==> src/rtl/load_arb_pkg.sv <==
// Shared sizing for the load arbiter: default data width, index-width helper and
// the supported requester/register counts.
package load_arb_pkg;

  localparam int DATA_W_DEF = 8;
  localparam int NREQ_MAX   = 8;
  localparam int NREG_MAX   = 16;

  // Index width for n items; a single-entry space still needs one bit.
  function automatic int aw_of(input int n);
    return (n <= 2) ? 1 : $clog2(n);
  endfunction

endpackage

==> src/rtl/rr_pick.sv <==
// Combinational round-robin pick: rotate requests so ptr sits at bit 0, take the
// lowest set bit, then rotate the grant back to requester numbering.
module rr_pick
  import load_arb_pkg::*;
#(
  parameter int N  = 4,
  parameter int PW = aw_of(N)
) (
  input  logic [N-1:0]  req,
  input  logic [PW-1:0] ptr,
  output logic [N-1:0]  gnt_onehot,
  output logic [PW-1:0] gnt_idx,
  output logic          any
);

  logic [2*N-1:0] req_dbl, gnt_dbl;
  logic [N-1:0]   rot, rot_gnt;
  logic [PW-1:0]  rot_idx;
  logic [PW:0]    idx_sum;

  assign req_dbl = {req, req} >> ptr;
  assign rot     = req_dbl[N-1:0];

  // Scan downward so the lowest rotated index is the last one written.
  always_comb begin
    rot_gnt = '0;
    rot_idx = '0;
    for (int i = N - 1; i >= 0; i--) begin
      if (rot[i]) begin
        rot_gnt    = '0;
        rot_gnt[i] = 1'b1;
        rot_idx    = PW'(i);
      end
    end
  end

  assign gnt_dbl    = {rot_gnt, rot_gnt} << ptr;
  assign gnt_onehot = gnt_dbl[2*N-1:N];
  assign idx_sum    = {1'b0, rot_idx} + {1'b0, ptr};
  assign gnt_idx    = (idx_sum >= (PW+1)'(N)) ? PW'(idx_sum - (PW+1)'(N)) : PW'(idx_sum);
  assign any        = |req;

endmodule

==> src/rtl/load_arbiter.sv <==
// Round-robin arbiter handing one requester per cycle onto a shared load_reg bank:
// registered ack / one-hot load strobe / value, plus a registered busy flag.
module load_arbiter
  import load_arb_pkg::*;
#(
  parameter int NREQ   = 4,
  parameter int NREG   = 4,
  parameter int DATA_W = DATA_W_DEF,
  parameter int AW     = aw_of(NREG),
  parameter int PW     = aw_of(NREQ)
) (
  input  logic                   clk,
  input  logic                   reset,
  input  logic [NREQ-1:0]        req,
  input  logic [NREQ*DATA_W-1:0] req_data,
  input  logic [NREQ*AW-1:0]     req_addr,
  input  logic                   hold,
  output logic [NREQ-1:0]        ack,
  output logic [NREG-1:0]        load,
  output logic [DATA_W-1:0]      value,
  output logic                   busy
);

  logic [PW-1:0]     ptr, ptr_nxt, gnt_idx;
  logic [NREQ-1:0]   eligible, gnt_onehot;
  logic              any, grant;
  logic [DATA_W-1:0] sel_data;
  logic [AW-1:0]     sel_addr;
  logic [NREG-1:0]   dec;

  // A requester being acked this cycle may still hold req high; that is a new
  // item and must wait at least one cycle.
  assign eligible = req & ~ack;
  assign grant    = any & ~hold;
  assign ptr_nxt  = (gnt_idx == PW'(NREQ - 1)) ? '0 : gnt_idx + 1'b1;

  rr_pick #(.N(NREQ), .PW(PW)) u_pick (
    .req        (eligible),
    .ptr        (ptr),
    .gnt_onehot (gnt_onehot),
    .gnt_idx    (gnt_idx),
    .any        (any)
  );

  always_comb begin
    sel_data = '0;
    sel_addr = '0;
    for (int i = 0; i < NREQ; i++) begin
      if (gnt_onehot[i]) begin
        sel_data |= req_data[i*DATA_W +: DATA_W];
        sel_addr |= req_addr[i*AW +: AW];
      end
    end
  end

  // Out-of-range addresses match no register, so the strobe is silently dropped.
  always_comb begin
    dec = '0;
    for (int r = 0; r < NREG; r++) dec[r] = (sel_addr == AW'(r));
  end

  always_ff @(posedge clk) begin
    if (!reset) begin
      ack   <= '0;
      load  <= '0;
      value <= '0;
      busy  <= 1'b0;
      ptr   <= '0;
    end else begin
      busy <= |(req & ~ack);
      if (grant) begin
        ack   <= gnt_onehot;
        load  <= dec;
        value <= sel_data;
        ptr   <= ptr_nxt;
      end else begin
        ack  <= '0;
        load <= '0;
      end
    end
  end

endmodule

==> config.mk <==
export PLATFORM = asap7
export DESIGN_NAME = load_arbiter
export DESIGN_NICKNAME = d
export VERILOG_FILES = /design/src/rtl/load_arb_pkg.sv /design/src/rtl/rr_pick.sv /design/src/rtl/load_arbiter.sv
export SDC_FILE = /design/constraint.sdc
export NUM_CORES = 1
export LEC_CHECK = 0
export BUFFER_PORTS_ARGS = -buffer_cell BUFx4_ASAP7_75t_R
export CORE_MARGIN = 1
export CORE_UTILIZATION = 51
export CORNER = BC
export DETAILED_ROUTE_END_ITERATION = 16
export GPL_TIMING_DRIVEN = 0
export PLACE_DENSITY = 0.9
export SYNTH_ARGS = -nofsm -noshare
export SYNTH_HDL_FRONTEND = slang
export SYNTH_HIERARCHICAL = 1
export SYNTH_MINIMUM_KEEP_SIZE = 0
export SYNTH_SLANG_ARGS = --single-unit
export TNS_END_PERCENT = 100
==> constraint.sdc <==
# times in ps, capacitances in fF
create_clock -name clk -period 465 [get_ports clk]
set_input_delay 23.25 -clock clk [delete_from_list [all_inputs] [get_ports clk]]
set_output_delay 23.25 -clock clk [all_outputs]
set_load 2 [all_outputs]
======== After elaboration in Yosys (flattened, before gate mapping) ========
Index checks and enable logic that the tools add are counted.
operators by class
  multiplexer cells ....................... 18
  reduce and logical (&&, ||, !) cells .... 3
  bitwise logic cells ..................... 10
  equality and inequality tests ........... 4
  $add $sub $neg .......................... 3
  shift operators ......................... 2
  magnitude comparators ................... 1
operators by type and width
  kind                 count
  $mux 8               4
  $or 8x8->8           3
  $mux 2               10
  $mux 4               4
  $shl 8x2->8          1
  $shr 8x2->4          1
  $eq 2x2->1 const B   3
  $or 2x2->2           3
  $and 4x4->4          1
  $not 4->4            1
  $reduce_or 4->1      1
  $add 2x2->3          1
  $ge 3x3->1 const B   1
  $add 2x1->2 const B  1
  $eq 2x1->1 const B   1
  $logic_not 2->1      1
  $reduce_and 2->1     1
  $sub 2x1->2 const B  1
  $and 1x1->1          1
  $not 1->1            1
word-level totals
  register bits ........................... 19
  bits of input ports ..................... 47
  output and inout port bits .............. 17
  word-level logic and storage cells ...... 46

======== Longest topological paths before layout ========
  depth in word-level cells ............... 16
  gate-level depth with buffers ........... 10
  mapped depth without buffers ............ 8

======== By module ========
Netlist, hierarchy kept.
by module, submodules not included
  module        area an instance (um^2)  times used  cells an instance
  load_arbiter  14.230                   1           106
  rr_pick       3.120                    1           33

======== Least setup slack after synthesis ========
No wires, ideal clock.
  kind .................................... register -> register
  start point ............................. register ptr[1]
  end point ............................... register value[0]
  clock period less this slack ............ 209.9 ps
  arrival time ............................ 199.8 ps
  cell stages (with the launch flop) ...... 10
  setup time .............................. 10.1 ps
  slack ................................... 255.1 ps
  buffers on the path ..................... 1
  cells stage by stage .................... DFFHQNx1 INVx1 INVx1 NAND2x1 AO221x1 INVx1 BUFx6f AO22x1 OR4x1 OA211x2
on the way
  elaborated cells on any way between the ends .. 13
RTL lines
  what                      RTL line            source
  start: declaration        load_arbiter.sv:24  logic [PW-1:0] ptr, ptr_nxt, gnt_idx;
  start signal: assignment  load_arbiter.sv:75  ptr <= ptr_nxt;
  $shr 8x2->4               rr_pick.sv:21       assign req_dbl = {req, req} >> ptr;
  $mux 4 (4 in a row)       rr_pick.sv:29       if (rot[i]) begin
  $shl 8x2->8 (*)           rr_pick.sv:37       assign gnt_dbl = {rot_gnt, rot_gnt} << ptr;
  via gnt_onehot[1]         load_arbiter.sv:25  logic [NREQ-1:0] eligible, gnt_onehot;
  $mux 8 (*)                load_arbiter.sv:49  if (gnt_onehot[i]) begin
  $or 8x8->8                load_arbiter.sv:50  sel_data |= req_data[i*DATA_W +: DATA_W];
  $mux 8 (*)                load_arbiter.sv:49
  $or 8x8->8                load_arbiter.sv:50
  $mux 8 (*)                load_arbiter.sv:49
  end signal: assignment    load_arbiter.sv:74  value <= sel_data;
  end: declaration          load_arbiter.sv:20  output logic [DATA_W-1:0] value,
The timed path passes the listed nets; every way through them passes the cells marked *.
A chain may end at the register's enable or synchronous reset.

======== Worst setup path in the final report ========
  start point ............................. register ptr[1]
  end point ............................... register value[3]
on the way
  elaborated cells on any way between the ends .. 13
RTL lines
  what                 RTL line
  $shr 8x2->4          rr_pick.sv:21
  $mux 4 (4 in a row)  rr_pick.sv:29
  $shl 8x2->8 (*)      rr_pick.sv:37
  via gnt_onehot[2]    load_arbiter.sv:25
  $mux 8 (*)           load_arbiter.sv:49
  $or 8x8->8           load_arbiter.sv:50
  $mux 8 (*)           load_arbiter.sv:49
Marked as above.

==> impl_metrics.env <==
export IMPL_status="finished clean"
export IMPL_drive_gt1_share_pct=50.97
export IMPL_start_util_pct=52.96
export IMPL_power_static_leakage_nw=15.76
export IMPL_hold_class="input pin to flip-flop"
export IMPL_die_h_um=7.832
export IMPL_ys_seq_elements=19
export IMPL_first_global_vias=1629
export IMPL_cts_setup_buffers=0
export IMPL_grt_max_degree=12
export IMPL_internal_power_mw=0.1366
export IMPL_grt_pass1_wl_um=717
export IMPL_cp_start_kind="flip-flop"
export IMPL_core_area_sq_um=32.76
export IMPL_synthesis_nets=186
export IMPL_die_x_um=7.832
export IMPL_slew_headroom_pct=84.32
export IMPL_largest_reg_flops=8
export IMPL_power_mw=0.1896
export IMPL_setup_viol=0
export IMPL_holdPathStages=3
export IMPL_drtIter0Drc=25
export IMPL_path_clk_slew_ps=25
export IMPL_yosys_warnings=33
export IMPL_first_pass_iters=2
export IMPL_final_common_cell="BUFx4"
export IMPL_p_per_area_mw_per_mm2=7450
export IMPL_synth_compound_area_share_pct=34.71
export IMPL_track_usage_pct=9.434
export IMPL_netSwitchingFraction_pct=27.96
export IMPL_routed_wl_um=449
export IMPL_hpwl_um=369.6
export IMPL_sequentialPowerShare_pct=36.4
export IMPL_holdBufCountCts=0
export IMPL_clock_fmax_mhz=4415
export IMPL_rows=21
export IMPL_hold_viol_final=0
export IMPL_synth_simple_area_share_pct=19.75
export IMPL_cts_max_level=1
export IMPL_end_kind="flip-flop"
export IMPL_fin_area_sq_um=25.46
export IMPL_synth_xor_area_share_pct=0.9244
export IMPL_tns_ps=0
export IMPL_fin_skew_ps=2.096
export IMPL_place_area_sq_um=25.00
export IMPL_p_comb_share_pct=40.6
export IMPL_final_cell_mix="BUFx4 (63), INVx1 (25), DFFHQNx1 (19)"
export IMPL_worst_pin_slew_ps=50.18
export IMPL_worstPathArrival_ps=261
export IMPL_reg2reg_depth=9
export IMPL_clk_latency_ps=34
export IMPL_portBuffers=63
export IMPL_syn_area_sq_um=17.35
export IMPL_final_max_slew_viol_count=0
export IMPL_synth_cell_types=29
export IMPL_synthAdderAreaFrac_pct=0
export IMPL_maxCapViolCount=0
export IMPL_cts_sinks=19
export IMPL_n_antenna_cell=0
export IMPL_nets=254
export IMPL_cts_root_buffer="BUFx2"
export IMPL_wl_per_cell_um=1.810
export IMPL_ctsResizeCount=0
export IMPL_critical_path_class="flip-flop to flip-flop"
export IMPL_overflow=0
export IMPL_required_ps=500
export IMPL_rsz0062_at_grt="no"
export IMPL_seq_area_frac_synth_pct=31.93
export IMPL_ctsLongestPathBuffers=2
export IMPL_routed_via_density=6.480
export IMPL_fin_hold_ws_ps=17.38
export IMPL_final_min_clock_period_ps=226.5
export IMPL_areaGrowthSynthToFinish_pct=46.72
export IMPL_synth_cells=139
export IMPL_place_gp_congestion=0.5156
export IMPL_synth_comb_area_leader="compound AO/OA/AOI/OAI gates"
export IMPL_ios=64
export IMPL_numCtsBuffers=3
export IMPL_antenna_left=0
export IMPL_period_share_pct=48.72
export IMPL_syn_avg_cell_area_sq_um=0.1248
export IMPL_cp_max_fo=10
export IMPL_drc=0
export IMPL_die_area_sq_um=61.34
export IMPL_vias=1607
export IMPL_cts_tree="done"
export IMPL_clockPowerShare_pct=22.9
export IMPL_ir_drop_v=0.004143
export IMPL_switching_power_mw=0.05303
[kinds of logic after synthesis]
group                  after synthesis
AND/OR/NAND/NOR                     36
flip-flops                          19
AO/OA/AOI/OAI                       47
XOR/XNOR                             1
buffers and inverters               36
[routing by layer]
metal | wire length, um | GRT usage [%]
M7 | 0 | 0
M6 | 0 | 0
M5 | 27 | 3.746
M4 | 53 | 4.722
M3 | 211 | 19.68
M2 | 157 | 18.00
[power groups by stage]
stage / combinational, mW / sequential, mW / clock, mW
detailed placement: 0.0769 / 0.0715 / 0
CTS: 0.0771 / 0.0691 / 0.0433
finish: 0.0771 / 0.0691 / 0.0435
global route: 0.0798 / 0.0693 / 0.0452
global placement: 0.0756 / 0.0715 / 0
floorplan: 0.0510 / 0.0714 / 0
[cells in the mapped netlist, drive strengths merged]
cell    count  area [sq um]
BUF         9        0.9769
AO22       18         2.391
AOI21       2        0.2333
OR3         3        0.2624
AOI221      2        0.4082
AND3        7        0.6124
OA211      10         1.166
NOR2        1       0.08748
OA222       1        0.1750
OA21        2        0.2041
AND4        4        0.4082
OR4         9        0.9185
DFFHQN     19         5.540
OA22        1        0.1458
OR2         2        0.2624
AND2        5        0.4374
INV        27         1.225
OA31        1        0.2187
AO221       3        0.4666
AO21        7        0.6124
XOR2        1        0.1604
NAND2       5        0.4374
[through the flow]
stage	std cells	util, %	setup slack [ps]
floorplan	139	-	255.1
global placement	244	76.32	243.5
detailed placement	244	76.32	238.7
CTS	248	77.70	243.2
global route	248	77.70	233.9
finish	248	77.70	238.5
[worst paths after layout]
kind	from	to	slack, ps
hold reg to reg	value[7]	value[7]	52
hold / removal	req_addr[7]	load[1]	17
setup reg to reg	ptr[1]	value[3]	238
setup / recovery	ptr[1]	value[3]	238
[cell type report]
type	instances	area, sq um
multi-input combinational	84	9.608
fill	177	7.305
timing repair buffer	63	6.430
sequential	19	5.540
inverter	27	1.225
tap	42	1.225
buffer	9	0.9769
clock buffer	4	0.4520
[worst max-delay path: stages (launching register included)]
cell and delay [ps]:
DFFHQNx1 37, INVx1 25, INVx1 24, NAND2x1 15, AO21x1 17, AOI21x1 14, BUFx6f 20, AO22x2 20
OR4x1 25, OA211x2 25
Note: power is estimated with default switching activity, not from simulation.
